--- src/rtl/pe_act_skew_feeder_if.sv ---
// Activation-vector input handshake for the PE row feeder.
//
// Signals:
//   in_valid  upstream has a vector on in_act/in_last
//   in_ready  feeder can take a vector this cycle
//   in_act    packed vector, element r at [(r+1)*data_width-1 : r*data_width]
//   in_last   marks the final vector of a stream (meaningful only on accept)
//
// Modports: master = upstream producer, slave = the feeder.
interface pe_act_skew_feeder_if #(
    parameter int unsigned data_width      = 19,
    parameter int unsigned w_tile_row_size = 6
) ();

    logic                                  in_valid;
    logic                                  in_ready;
    logic [data_width*w_tile_row_size-1:0] in_act;
    logic                                  in_last;

    modport master (
        output in_valid,
        output in_act,
        output in_last,
        input  in_ready
    );

    modport slave (
        input  in_valid,
        input  in_act,
        input  in_last,
        output in_ready
    );

endinterface

--- src/rtl/pe_act_skew_feeder.sv ---
// Upstream feeder for the PE row array.
//
// Takes one activation vector per accepted handshake and presents element r to PE row r
// r cycles later than row 0 (diagonal skew), so the array sees a wavefront. After the
// last vector of a stream it runs a fixed drain phase long enough for the final partial
// sums to traverse every row and column, then pulses done for one cycle.
//
// Ports:
//   clk              rising-edge clock
//   rst_n            synchronous reset, active HIGH (1 = reset)
//   in_bus           slave side of the vector handshake (valid/ready/act/last)
//   active_left_out  slice r drives active_left of PE row r
//   w_compute        compute enable for all PE rows (high in FEED and DRAIN)
//   busy             stream in progress (same timing as w_compute)
//   done             one-cycle pulse in the first IDLE cycle after DRAIN
//   vec_count        vectors accepted in the current/last stream, saturating
module pe_act_skew_feeder #(
    parameter int unsigned data_width         = 19,
    parameter int unsigned w_tile_row_size    = 6,
    parameter int unsigned w_tile_column_size = 6,
    parameter int unsigned cnt_width          = 16
) (
    input  logic                                  clk,
    input  logic                                  rst_n,
    pe_act_skew_feeder_if.slave                   in_bus,
    output logic [data_width*w_tile_row_size-1:0] active_left_out,
    output logic                                  w_compute,
    output logic                                  busy,
    output logic                                  done,
    output logic [cnt_width-1:0]                  vec_count
);

    // Drain covers the skew of the last row plus propagation across all columns.
    localparam int unsigned drain_len       = (w_tile_row_size - 1) + w_tile_column_size;
    localparam int unsigned drain_cnt_width = (drain_len > 1) ? $clog2(drain_len) : 1;
    localparam logic [drain_cnt_width-1:0] drain_init = drain_cnt_width'(drain_len - 1);

    typedef enum logic [1:0] {
        StIdle,
        StFeed,
        StDrain
    } state_e;

    state_e                     state_q;
    logic [drain_cnt_width-1:0] drain_cnt_q;
    logic                       busy_q;
    logic                       done_q;
    logic [cnt_width-1:0]       vec_count_q;
    logic                       accept;

    // Ready depends only on the state register, never on in_valid.
    assign in_bus.in_ready = (state_q != StDrain);
    assign accept          = in_bus.in_valid && in_bus.in_ready;

    // Control FSM: state, drain down-counter, busy, done pulse and vector counter.
    always_ff @(posedge clk) begin
        if (rst_n) begin
            state_q     <= StIdle;
            drain_cnt_q <= '0;
            busy_q      <= 1'b0;
            done_q      <= 1'b0;
            vec_count_q <= '0;
        end else begin
            done_q <= 1'b0;
            unique case (state_q)
                StIdle: begin
                    if (accept) begin
                        busy_q      <= 1'b1;
                        vec_count_q <= cnt_width'(1);
                        if (in_bus.in_last) begin
                            state_q     <= StDrain;
                            drain_cnt_q <= drain_init;
                        end else begin
                            state_q <= StFeed;
                        end
                    end
                end
                StFeed: begin
                    if (accept) begin
                        if (vec_count_q != '1) begin
                            vec_count_q <= vec_count_q + 1'b1;
                        end
                        if (in_bus.in_last) begin
                            state_q     <= StDrain;
                            drain_cnt_q <= drain_init;
                        end
                    end
                end
                StDrain: begin
                    // Counter is loaded with drain_len-1 so DRAIN spans exactly drain_len cycles.
                    if (drain_cnt_q == '0) begin
                        state_q <= StIdle;
                        busy_q  <= 1'b0;
                        done_q  <= 1'b1;
                    end else begin
                        drain_cnt_q <= drain_cnt_q - 1'b1;
                    end
                end
                default: begin
                    state_q <= StIdle;
                    busy_q  <= 1'b0;
                end
            endcase
        end
    end

    assign busy      = busy_q;
    assign w_compute = busy_q;
    assign done      = done_q;
    assign vec_count = vec_count_q;

    // Skew delay lines: row r has r+1 stages. Non-accept cycles inject zero, and the
    // lines shift every cycle regardless of state, so bubbles travel with the data.
    for (genvar r = 0; r < w_tile_row_size; r++) begin : g_row
        logic [data_width-1:0] line_q [r+1];

        always_ff @(posedge clk) begin
            if (rst_n) begin
                for (int s = 0; s <= r; s++) begin
                    line_q[s] <= '0;
                end
            end else begin
                line_q[0] <= accept ? in_bus.in_act[r*data_width +: data_width] : '0;
                for (int s = 1; s <= r; s++) begin
                    line_q[s] <= line_q[s-1];
                end
            end
        end

        assign active_left_out[r*data_width +: data_width] = line_q[r];
    end

endmodule
--- src/flat_wrapper.sv ---
// flat-port wrapper written by rule: the top's interface ports become plain ports
module pe_act_skew_feeder_flat 
#(
    parameter int unsigned data_width         = 19,
    parameter int unsigned w_tile_row_size    = 6,
    parameter int unsigned w_tile_column_size = 6,
    parameter int unsigned cnt_width          = 16
)
  (clk, rst_n, active_left_out, w_compute, busy, done, vec_count, in_bus_in_valid, in_bus_in_act, in_bus_in_last, in_bus_in_ready);
  pe_act_skew_feeder_if #(.data_width(data_width), .w_tile_row_size(w_tile_row_size)) in_bus_i ();
  input  logic clk;
  input  logic rst_n;
  output logic [data_width*w_tile_row_size-1:0] active_left_out;
  output logic w_compute;
  output logic busy;
  output logic done;
  output logic [cnt_width-1:0] vec_count;
  input wire logic [$bits(in_bus_i.in_valid)-1:0] in_bus_in_valid;
  input wire logic [$bits(in_bus_i.in_act)-1:0] in_bus_in_act;
  input wire logic [$bits(in_bus_i.in_last)-1:0] in_bus_in_last;
  output wire logic [$bits(in_bus_i.in_ready)-1:0] in_bus_in_ready;
  assign in_bus_i.in_valid = in_bus_in_valid;
  assign in_bus_i.in_act = in_bus_in_act;
  assign in_bus_i.in_last = in_bus_in_last;
  assign in_bus_in_ready = in_bus_i.in_ready;
  pe_act_skew_feeder #(.data_width(data_width), .w_tile_row_size(w_tile_row_size), .w_tile_column_size(w_tile_column_size), .cnt_width(cnt_width)) u_core (.clk(clk), .rst_n(rst_n), .in_bus(in_bus_i), .active_left_out(active_left_out), .w_compute(w_compute), .busy(busy), .done(done), .vec_count(vec_count));
endmodule
--- config.mk ---
export PLATFORM = ihp-sg13g2
export DESIGN_NAME = pe_act_skew_feeder_flat
export DESIGN_NICKNAME = d
export VERILOG_FILES = /design/src/rtl/pe_act_skew_feeder_if.sv /design/src/rtl/pe_act_skew_feeder.sv /design/src/flat_wrapper.sv
export SDC_FILE = /design/constraint.sdc
export NUM_CORES = 1
export LEC_CHECK = 0
export BUFFER_PORTS_ARGS = -buffer_cell sg13g2_buf_2
export CAP_MARGIN = 20
export CELL_PAD_IN_SITES_DETAIL_PLACEMENT = 0
export CELL_PAD_IN_SITES_GLOBAL_PLACEMENT = 1
export CORE_ASPECT_RATIO = 0.9
export CORE_UTILIZATION = 45
export DETAILED_ROUTE_END_ITERATION = 6
export PLACE_DENSITY = 0.83
export SLEW_MARGIN = 25
export SYNTH_ARGS = -nofsm -noshare
export SYNTH_HDL_FRONTEND = slang
export SYNTH_SLANG_ARGS = --single-unit
--- constraint.sdc ---
create_clock -name clk -period 1.4 [get_ports clk]
set_input_delay 0.28 -clock clk [delete_from_list [all_inputs] [get_ports clk]]
set_output_delay 0.28 -clock clk [all_outputs]
set_load 0.1 [all_outputs]
==> flow_metrics.env, run 1 <==
export IMPL_die_area_um2=77300
export IMPL_die_w_um=291
export IMPL_postRouteAntennaNets=0
export IMPL_synth_seq_cells=423
export IMPL_drv_slew=0
export IMPL_drv_fanout=0
export IMPL_grt_pass1_wl_um=55800
export IMPL_worstSetupPathType="flop to output pin"
export IMPL_endpoint_kind="output pin"
export IMPL_cts_tree="done"
export IMPL_switching_share_pct=14.2
export IMPL_routed_wirelength_um=36700
export IMPL_clock_sinks=423
export IMPL_status="finished clean"
export IMPL_finalCritPeriodShare_pct=93.6
export IMPL_setup_viol_count_final=0
export IMPL_grt_remaining_overflow=0
export IMPL_nets=1888
export IMPL_layout_min_cycle_time_ps=1310
export IMPL_clock_latency_ps=330
export IMPL_worstHoldStart="in_bus_in_act[1]"
export IMPL_relSlewSlack_pct=89.8
export IMPL_grt_max_degree=9
export IMPL_initial_core_util_pct=45.8
export IMPL_avgSynthCellArea_um2=24.9
export IMPL_vias_per_cell=4.27
export IMPL_power_density_nw_per_um2=789
export IMPL_antenna_cells=0
export IMPL_hold_viol_final=0
export IMPL_maxCapViolations=0
export IMPL_crit_path_start="u_core.state_q[1]$_SDFFE_PP0P_"
export IMPL_drtIter0Drc=241
export IMPL_min_path_type="primary input to flop"
export IMPL_syn2layout_area_growth_pct=29.2
export IMPL_fin_worst_skew_ps=11.0
export IMPL_grt_pass1_vias=8114
export IMPL_pin_count=252
export IMPL_p_seq_share_pct=61.9
export IMPL_h_tree_depth=3
export IMPL_wl_per_cell_um=20.7
export IMPL_n_fill_cell=2870
export IMPL_share_comb_of_total_power_pct=3.3
export IMPL_cts_setup_buffers=0
export IMPL_fin_tns_setup_ps=0
export IMPL_cts_root_buffer="buf_8"
export IMPL_antenna_found_initial=0
export IMPL_core_area_um2=58000
export IMPL_hpwlAfterDp_um=28100
export IMPL_drc=0
export IMPL_critPathMaxFanout=7
export IMPL_groute_usage_overall_pct=6.21
export IMPL_numCtsBuffers=62
export IMPL_port_buffers=251
export IMPL_p_clk_share_pct=34.8
export IMPL_startpoint_type="flop"
export IMPL_place_gp_congestion=0.552
export IMPL_total_power_mw=27.1
export IMPL_layout_drive_gt1_share_pct=19.4
export IMPL_p_int_mw=23.3
export IMPL_power_leakage_nw=1700
export IMPL_worstReg2RegStart="u_core.vec_count[11]$_SDFFE_PP0P_"
export IMPL_rsz0062_at_grt="false"
export IMPL_seq_area_frac_synth_pct=78.0
export IMPL_power_switching_mw=3.84
export IMPL_rows=60
export IMPL_clk_pin_slew_worst_paths_ps=30
export IMPL_fmax_ghz=0.763
export IMPL_ir_worst_vdd_mv=7.60
export IMPL_clk_path_buf_depth=3
export IMPL_postSynthCellCount=1066
export IMPL_yosysWarnings=3
export IMPL_dr_pass1_iters=5
export IMPL_die_h_um=266
export IMPL_syn_area_um2=26600
export IMPL_tightest_slew_ps=256
export IMPL_tap_cells=0
export IMPL_arrival_ps=1030
export IMPL_vias=7573
export IMPL_synthDistinctLibCells=34
export IMPL_worstPathRequired_ps=1120
## Yosys cell counts, drive strengths merged
master | count | area share [%]
inv | 12 | 0.25
nand3b | 3 | 0.14
and3 | 4 | 0.19
tiehi | 1 | 0.027
a221oi | 6 | 0.33
dfrbpq | 423 | 78
and4 | 4 | 0.23
or2 | 1 | 0.034
nand2b | 1 | 0.055
nor4 | 2 | 0.082
nand3 | 4 | 0.14
a21oi | 18 | 0.63
o21ai | 19 | 0.65
a22oi | 1 | 0.041
nor3 | 9 | 0.33
a21o | 2 | 0.096
buf | 116 | 3.9
nor2b | 290 | 9.9
and2 | 116 | 4.0
nor2 | 18 | 0.51
nand4 | 6 | 0.25
or4 | 1 | 0.061
nand2 | 8 | 0.22
or3 | 1 | 0.048
## critical path, cell delays in order (launching register included)
cell and delay [ps]:
dfrbpq_1 250, nor2b_1 190, inv_1 100, buf_4 160
## timing repair
item,in CTS,in global routing
setup endpoints to repair,0,1
hold buffers,0,0
gates resized for setup,0,1
## state kept, by name, summed over array words and instances, names as in the netlist
register and count:
u_core.state_q 2, u_core.drain_cnt_q 4, u_core.vec_count 16, u_core.busy 1, u_core.g_row.line_q 399, u_core.done 1
## power groups by stage
stage          Clock, mW  Combinational [mW]  Sequential, mW
2_1_floorplan          0               0.536            17.0
3_3_place_gp           0               0.881            16.9
3_5_place_dp           0               0.892            16.9
4_1_cts             9.63               0.895            16.8
5_1_grt             10.0               0.999            16.8
6_report            9.43               0.905            16.8
## cells in the final DEF (no fill, tap or decap), types with 3 or more instances in the layout
cell type / count
tiehi: 423
dfrbpq_1: 412
nor2b_1: 288
buf_2: 254
and2_1: 116
buf_1: 76
buf_16: 56
o21ai_1: 19
nor2_1: 17
a21oi_1: 17
inv_1: 13
buf_8: 12
dfrbpq_2: 11
nor3_1: 8
nand2_1: 8
nand4_1: 6
a221oi_1: 6
nand3_1: 4
and3_1: 3
and4_1: 3
nand3b_1: 3
## cell families (layout without fill, tap and decap cells)
family          Yosys count  count (layout)  synth area share (%)
compound gates           46              46                  1.75
flops                   423             423                  78.0
simple gates            468             468                  16.2
buf+inv                 128             412                  4.10
other cells               1             423                0.0273
## path summary, 6_finish.rpt
path / to / slack [ps] / cells after the start
max: in_bus_in_ready / 90 / 3
min: u_core.g_row[0].line_q[0][1]$_SDFF_PP0_ / 100 / 2
max reg2reg: u_core.vec_count[8]$_SDFFE_PP0P_ / 130 / 6
min reg2reg: u_core.g_row[2].line_q[0][31]$_SDFF_PP0_ / 250 / 1
## per-stage QoR
step | cell area (um2) | std cells | utilization [%] | setup slack (ps) | hold slack, ps
final | 34300 | 1772 | 59.2 | 89.2 | 95.6
after global routing | 34300 | 1772 | 59.2 | 3.71 | 46.2
after CTS | 34300 | 1772 | 59.2 | 14.4 | 57.1
after detailed placement | 31600 | 1706 | 54.4 | 116 | 248
after global placement | 31600 | 1706 | 54.4 | 157 | 247
after floorplan | 29700 | 1488 | - | 11.8 | 246
## layer usage
layer | wire length, um | track usage, % | vias up
Metal1 | - | - | 4614
Metal2 | 21800 | 16.4 | 2877
Metal4 | 580 | 0.0956 | 3
Metal3 | 14400 | 9.15 | 79
Metal5 | 7 | 0 | -
## area by class of cell
type | instances | area (um2) | area share (%)
clock inverter | 1 | 5.44 | 0.0159
inverter | 12 | 65.3 | 0.190
timing repair buffer | 334 | 2940 | 8.57
clock buffer | 65 | 2750 | 8.02
multi-input combinational | 514 | 4760 | 13.9
tie | 423 | 3070 | 8.94
sequential | 423 | 20700 | 60.4
Note: power is estimated with default switching activity, not from simulation.
==> run 2, diff against run 1 <==
==> constraint.sdc (replaced) <==
create_clock -name clk -period 1.4 [get_ports clk]
set_input_delay 0.28 -clock clk [delete_from_list [all_inputs] [get_ports clk]]
set_output_delay 0.28 -clock clk [all_outputs]
set_load 0.005 [all_outputs]
==> run 2 against run 1 <==
  * Worst setup slack better by 47 ps
  * Clock skew decreased by 3.7 ps
  * Count of clock-buffer cells in the layout unchanged
  * Non-clock buffer count rose by 1
  * Via count down 1.6%
  * Sequential power hardly changed
  * Fmax rose by 3.7%
  * Cell count is essentially flat
  * Utilization about the same
  * Highest routed layer is now Metal4
==> flow_metrics.env, run 2 (synthesized netlist as in run 1, its figures left out) <==
export IMPL_nets=1889
export IMPL_ir_worst_vdd_mv=10.4
export IMPL_top_register="u_core.g_row.line_q"
export IMPL_h_tree_depth=3
export IMPL_share_comb_of_total_power_pct=2.6
export IMPL_p_seq_share_pct=62.3
export IMPL_initial_core_util_pct=45.8
export IMPL_register_area_um2=20700
export IMPL_status="finished clean"
export IMPL_total_power_mw=26.9
export IMPL_hold_buffers=0
export IMPL_clock_sinks=423
export IMPL_port_buffers=251
export IMPL_worstPathRequired_ps=1600
export IMPL_fin_cells=1773
export IMPL_switching_share_pct=13.5
export IMPL_hold_viol_final=0
export IMPL_rows=60
export IMPL_cts_resized=0
export IMPL_worstHoldStart="in_bus_in_act[83]"
export IMPL_antenna_found_initial=0
export IMPL_startpoint_type="flop"
export IMPL_layout_drive_gt1_share_pct=19.3
export IMPL_die_h_um=266
export IMPL_drc=0
export IMPL_layout_min_cycle_time_ps=1260
export IMPL_multi_input_area_um2=4760
export IMPL_wl_per_cell_um=20.7
export IMPL_cts_root_buffer="buf_8"
export IMPL_maxCapViolations=0
export IMPL_power_switching_mw=3.62
export IMPL_endpoint_kind="flop"
export IMPL_fin_hold_ws_ps=95.8
export IMPL_largest_reg_flops=399
export IMPL_critPathMaxFanout=7
export IMPL_drv_slew=0
export IMPL_p_clk_share_pct=35.1
export IMPL_rsz0062_at_grt="false"
export IMPL_vias=7451
export IMPL_routed_wirelength_um=36700
export IMPL_groute_usage_overall_pct=6.22
export IMPL_most_common_layout_cells="dfrbpq_1 (423), tiehi (423), nor2b_1 (288)"
export IMPL_place_gp_congestion=0.541
export IMPL_setup_viol_count_final=0
export IMPL_antenna_cells=0
export IMPL_fin_worst_skew_ps=7.26
export IMPL_worstSetupPathType="flop to flop"
export IMPL_reg2reg_depth=6
export IMPL_clk_pin_slew_worst_paths_ps=30
export IMPL_drv_fanout=0
export IMPL_vias_per_cell=4.20
export IMPL_cts_setup_buffers=0
export IMPL_tightest_slew_ps=207
export IMPL_clock_latency_ps=330
export IMPL_core_area_um2=58000
export IMPL_finalCritPeriodShare_pct=90.3
export IMPL_holdPathStages=2
export IMPL_numCtsBuffers=62
export IMPL_cts_tree="done"
export IMPL_grt_pass1_wl_um=55700
export IMPL_placed_cells=1707
export IMPL_crit_path_start="u_core.vec_count[12]$_SDFFE_PP0P_"
export IMPL_power_leakage_nw=1710
export IMPL_grt_remaining_overflow=0
export IMPL_n_fill_cell=2842
export IMPL_min_path_type="primary input to flop"
export IMPL_pin_count=252
export IMPL_syn2layout_area_growth_pct=29.3
export IMPL_grt_pass1_vias=7908
export IMPL_die_w_um=291
export IMPL_postRouteAntennaNets=0
export IMPL_clk_path_buf_depth=3
export IMPL_p_int_mw=23.3
export IMPL_drtIter0Drc=245
export IMPL_die_area_um2=77300
export IMPL_worstReg2RegStart="u_core.vec_count[12]$_SDFFE_PP0P_"
export IMPL_fmax_ghz=0.791
export IMPL_tap_cells=0
export IMPL_relSlewSlack_pct=91.8
export IMPL_dr_pass1_iters=6
export IMPL_power_density_nw_per_um2=782
export IMPL_grt_max_degree=9
export IMPL_hpwlAfterDp_um=28100
export IMPL_arrival_ps=1470
-- run 2: path summary, 6_finish.rpt --
path	slack, ps	to
worst min-delay path	100	u_core.g_row[4].line_q[0][7]$_SDFF_PP0_
worst max register to register	140	u_core.vec_count[5]$_SDFFE_PP0P_
worst max-delay path	140	u_core.vec_count[5]$_SDFFE_PP0P_
worst min register to register	250	u_core.g_row[5].line_q[3][18]$_SDFF_PP0_
-- run 2: power by group through the flow --
| stage | clock, mW | sequential (mW) | combinational [mW] |
|---|---|---|---|
| 2_1_floorplan | 0 | 16.9 | 0.434 |
| 3_3_place_gp | 0 | 16.9 | 0.665 |
| 3_5_place_dp | 0 | 16.9 | 0.674 |
| 4_1_cts | 9.65 | 16.8 | 0.676 |
| 5_1_grt | 10.1 | 16.8 | 0.781 |
| 6_report | 9.43 | 16.8 | 0.687 |
-- run 2: cell type report --
| class | count | share of cell area (%) |
|---|---|---|
| tie | 423 | 8.94 |
| clock buffer | 65 | 8.01 |
| inverter | 12 | 0.190 |
| multi-input combinational | 514 | 13.9 |
| clock inverter | 1 | 0.0158 |
| sequential | 423 | 60.3 |
| timing repair buffer | 335 | 8.67 |
-- run 2: critical path, cell delays in order (launching register included) --
cell and delay [ps]:
dfrbpq_1 230, and3_1 180, nand4_1 190, o21ai_1 190, buf_2 180, o21ai_1 90, a21oi_1 70
-- run 2: per-stage QoR --
stage / setup slack (ps) / utilization [%] / TNS [ps] / area, um2
2_1_floorplan: 302 / - / 0 / 29600
3_3_place_gp: 145 / 54.4 / 0 / 31600
3_5_place_dp: -54.6 / 54.4 / -1370 / 31600
4_1_cts: 44.6 / 59.2 / 0 / 34300
5_1_grt: 40.9 / 59.2 / 0 / 34400
6_report: 136 / 59.2 / 0 / 34400
-- run 2: routing by layer --
layer   vias up  track usage (%)  routed length, um
Metal3       34             8.95              14200
Metal1     4620                -                  -
Metal4        0           0.0731                295
Metal5        -                0                  0
Metal2     2797             16.7              22100
==> run 3, diff against run 2 <==
- ABC_AREA: unset -> 1
- PLACE_DENSITY: 0.83 -> 0.84
==> run 3 against run 2 <==
  * The run now ends with setup timing unresolved
  * First-iteration DRC count rose by 11%
  * Cell count rose by 2.7%
  * Count of clock-buffer cells in the layout did not move
  * Total power rose by 0.89%
  * Global-route usage barely moved
  * Largest power group unchanged
  * Utilization rose by 0.57 points
  * Worst hold slack improved by 7.1 ps
  * Area after synthesis fell by 0.52%
  * Largest cell class unchanged
  * Critical endpoint is now u_core.vec_count[1]$_SDFFE_PP0P_
  * Combinational power rose by 21%
  * Clock skew rose by 2.9 ps
==> flow_metrics.env, run 3 <==
export IMPL_status="finished, violations left"
export IMPL_violations="setup timing"
export IMPL_grt_max_degree=9
export IMPL_cts_root_buffer="buf_8"
export IMPL_critPathMaxFanout=5
export IMPL_yosysWarnings=3
export IMPL_h_tree_depth=3
export IMPL_vias=7623
export IMPL_nets=1936
export IMPL_grt_pass1_vias=8053
export IMPL_synth_xor_area_share_pct=0
export IMPL_total_power_mw=27.1
export IMPL_clock_latency_ps=330
export IMPL_layout_drive_gt1_share_pct=19.6
export IMPL_rsz0062_at_grt="true"
export IMPL_worstPathRequired_ps=1610
export IMPL_clk_path_buf_depth=3
export IMPL_finalCritPeriodShare_pct=105
export IMPL_hold_viol_final=0
export IMPL_yosysTopAreaCellShare_pct=78.4
export IMPL_top_register="u_core.g_row.line_q"
export IMPL_synthDistinctLibCells=22
export IMPL_initial_core_util_pct=45.7
export IMPL_endpoint_kind="flop"
export IMPL_startpoint_type="flop"
export IMPL_grt_remaining_overflow=0
export IMPL_port_buffers=251
export IMPL_final_common_cell="tiehi"
export IMPL_drv_slew=0
export IMPL_drc=0
export IMPL_clock_sinks=423
export IMPL_die_area_um2=77000
export IMPL_place_gp_congestion=0.563
export IMPL_fmax_ghz=0.677
export IMPL_avgSynthCellArea_um2=24.2
export IMPL_crit_end="u_core.vec_count[1]$_SDFFE_PP0P_"
export IMPL_min_path_type="primary input to flop"
export IMPL_yosys_area_top_type="dfrbpq_1"
export IMPL_rows=60
export IMPL_syn2layout_area_growth_pct=30.7
export IMPL_synthTopCellsByArea="dfrbpq_1 (78%), nor2b_1 (14%), buf_1 (2.9%)"
export IMPL_synth_comb_area_leader="simple AND/OR/NAND/NOR gates"
export IMPL_synth_simple_area_share_pct=16.4
export IMPL_most_common_layout_cells="tiehi (423), dfrbpq_1 (419), nor2b_1 (404)"
export IMPL_antenna_found_initial=0
export IMPL_synthMuxAreaShare_pct=0
export IMPL_tightest_slew_ps=191
export IMPL_core_area_um2=57800
export IMPL_synth_seq_cells=423
export IMPL_hpwlAfterDp_um=28000
export IMPL_groute_usage_overall_pct=6.20
export IMPL_setup_slack_ps=-76.2
export IMPL_drtIter0Drc=271
export IMPL_numCtsBuffers=62
export IMPL_power_density_nw_per_um2=785
export IMPL_register_area_um2=20700
export IMPL_relSlewSlack_pct=92.4
export IMPL_crit_path_start="u_core.vec_count[1]$_SDFFE_PP0P_"
export IMPL_antenna_cells=0
export IMPL_multi_input_area_um2=4720
export IMPL_final_area_um2=34600
export IMPL_grt_pass1_wl_um=56100
export IMPL_n_fill_cell=2828
export IMPL_synth_flop_cell="dfrbpq_1"
export IMPL_wl_per_cell_um=20.0
export IMPL_tap_cells=0
export IMPL_routed_wirelength_um=36300
export IMPL_power_leakage_nw=1680
export IMPL_post_dp_cell_area_um2=31700
export IMPL_syn_area_um2=26400
export IMPL_clk_pin_slew_worst_paths_ps=30
export IMPL_largest_reg_flops=399
export IMPL_r2r_slack_ps=-80
export IMPL_reg2reg_depth=11
export IMPL_worstSetupPathType="flop to flop"
export IMPL_ir_worst_vdd_mv=17.4
export IMPL_postSynthCellCount=1093
export IMPL_dr_pass1_iters=4
export IMPL_vias_per_cell=4.19
export IMPL_postRouteAntennaNets=0
export IMPL_synthTopCellsByCount="dfrbpq_1 (423), nor2b_1 (404), buf_1 (105)"
export IMPL_cts_tree="done"
export IMPL_pin_count=252
export IMPL_maxCapViolations=0
export IMPL_die_h_um=265
export IMPL_worstReg2RegStart="u_core.vec_count[1]$_SDFFE_PP0P_"
export IMPL_layout_min_cycle_time_ps=1480
export IMPL_synth_most_common_cell="dfrbpq_1"
export IMPL_die_w_um=291
export IMPL_timing_rr_end="u_core.vec_count[1]$_SDFFE_PP0P_"
export IMPL_synth_compound_area_share_pct=1.33
export IMPL_drv_fanout=0
export IMPL_setup_viol_count_final=15
export IMPL_arrival_ps=1680
export IMPL_seq_area_frac_synth_pct=78.4
export IMPL_fin_worst_skew_ps=10.2
export IMPL_hold_buffers=0
[run 3: cell types whose count changed in the layout (fill, tap and decap cells not counted), sizes merged, moves of 4 or more]
cell    delta
nor2b    +114
nand2     +30
a221oi     -6
and4       -4
and3       -4
o21ai     -12
a21oi     +12
inv       +24
and2     -116
nor2       +8
nand4      -4
buf       +13
[run 3: stage by stage]
stage	util, %	hold slack (ps)	setup WS [ps]	setup TNS, ps	cells
5_1_grt	59.8	50.9	-254	-3620	1820
3_5_place_dp	54.9	248	-88.4	-987	1752
6_report	59.8	103	-76.2	-871	1820
4_1_cts	59.7	56.3	-86.9	-933	1820
3_3_place_gp	54.9	247	-28.6	-216	1752
2_1_floorplan	-	246	-127	-1580	1515
[run 3: worst min path at each step]
| stage | from | to | slack [ps] | cells after the start |
|---|---|---|---|---|
| finish | in_bus_in_act[3] | u_core.g_row[0].line_q[0][3]$_SDFF_PP0_ | 100 | 2 |
| global route | in_bus_in_act[6] | u_core.g_row[0].line_q[0][6]$_SDFF_PP0_ | 50 | 2 |
| CTS | in_bus_in_act[6] | u_core.g_row[0].line_q[0][6]$_SDFF_PP0_ | 60 | 2 |
| detailed placement | u_core.g_row[1].line_q[0][13]$_SDFF_PP0_ | u_core.g_row[1].line_q[0][32]$_SDFF_PP0_ | 250 | 1 |
| global placement | u_core.g_row[4].line_q[0][8]$_SDFF_PP0_ | u_core.g_row[4].line_q[0][27]$_SDFF_PP0_ | 250 | 1 |
| floorplan | u_core.g_row[1].line_q[0][0]$_SDFF_PP0_ | u_core.g_row[1].line_q[0][19]$_SDFF_PP0_ | 250 | 1 |
[run 3: cells by family after synthesis]
| logic type | Yosys count |
|---|---|
| AND/OR/NAND/NOR | 486 |
| flip-flops | 423 |
| buffers and inverters | 145 |
| AO/OA/AOI/OAI | 38 |
| other | 1 |
[run 3: power by group]
group | switching (mW) | internal, mW
logic | 0.443 | 0.388
registers | 0.0593 | 16.8
clock network | 3.20 | 6.24
total | 3.70 | 23.4
[run 3: critical path, cell delays in order (launching register included)]
cell and delay (ps):
dfrbpq_2 190, nand2_2 60, nor3_2 90, nand4_1 170, nor3_2 120, nand4_1 150
nor3_2 110, nand3_1 140, nand2_2 70, buf_2 120, nand2_1 80, a21oi_2 60
[run 3: timing repair]
item,4_1_cts,5_1_grt
endpoints found under the setup margin,16,20
pin swaps,0,2
setup buffers,3,1
gates resized for setup,4,8
[run 3: layer usage]
metal | up-vias | wire length, um | global-route usage (%) | share of wire (%)
Metal5 | - | 0 | 0 | 0
Metal4 | 0 | 233 | 0 | 0.64
Metal3 | 37 | 13800 | 8.87 | 38
Metal2 | 2908 | 22300 | 16.8 | 61
Metal1 | 4678 | - | - | -
[run 3: area by class of cell]
cell class | instances | area share (%)
repair buffers | 348 | 8.88
inverters | 36 | 0.588
flip-flops and latches | 423 | 60.0
tie cells | 423 | 8.88
multi-input cells | 524 | 13.7
clock buffers | 65 | 7.97
clock inverters | 1 | 0.0158
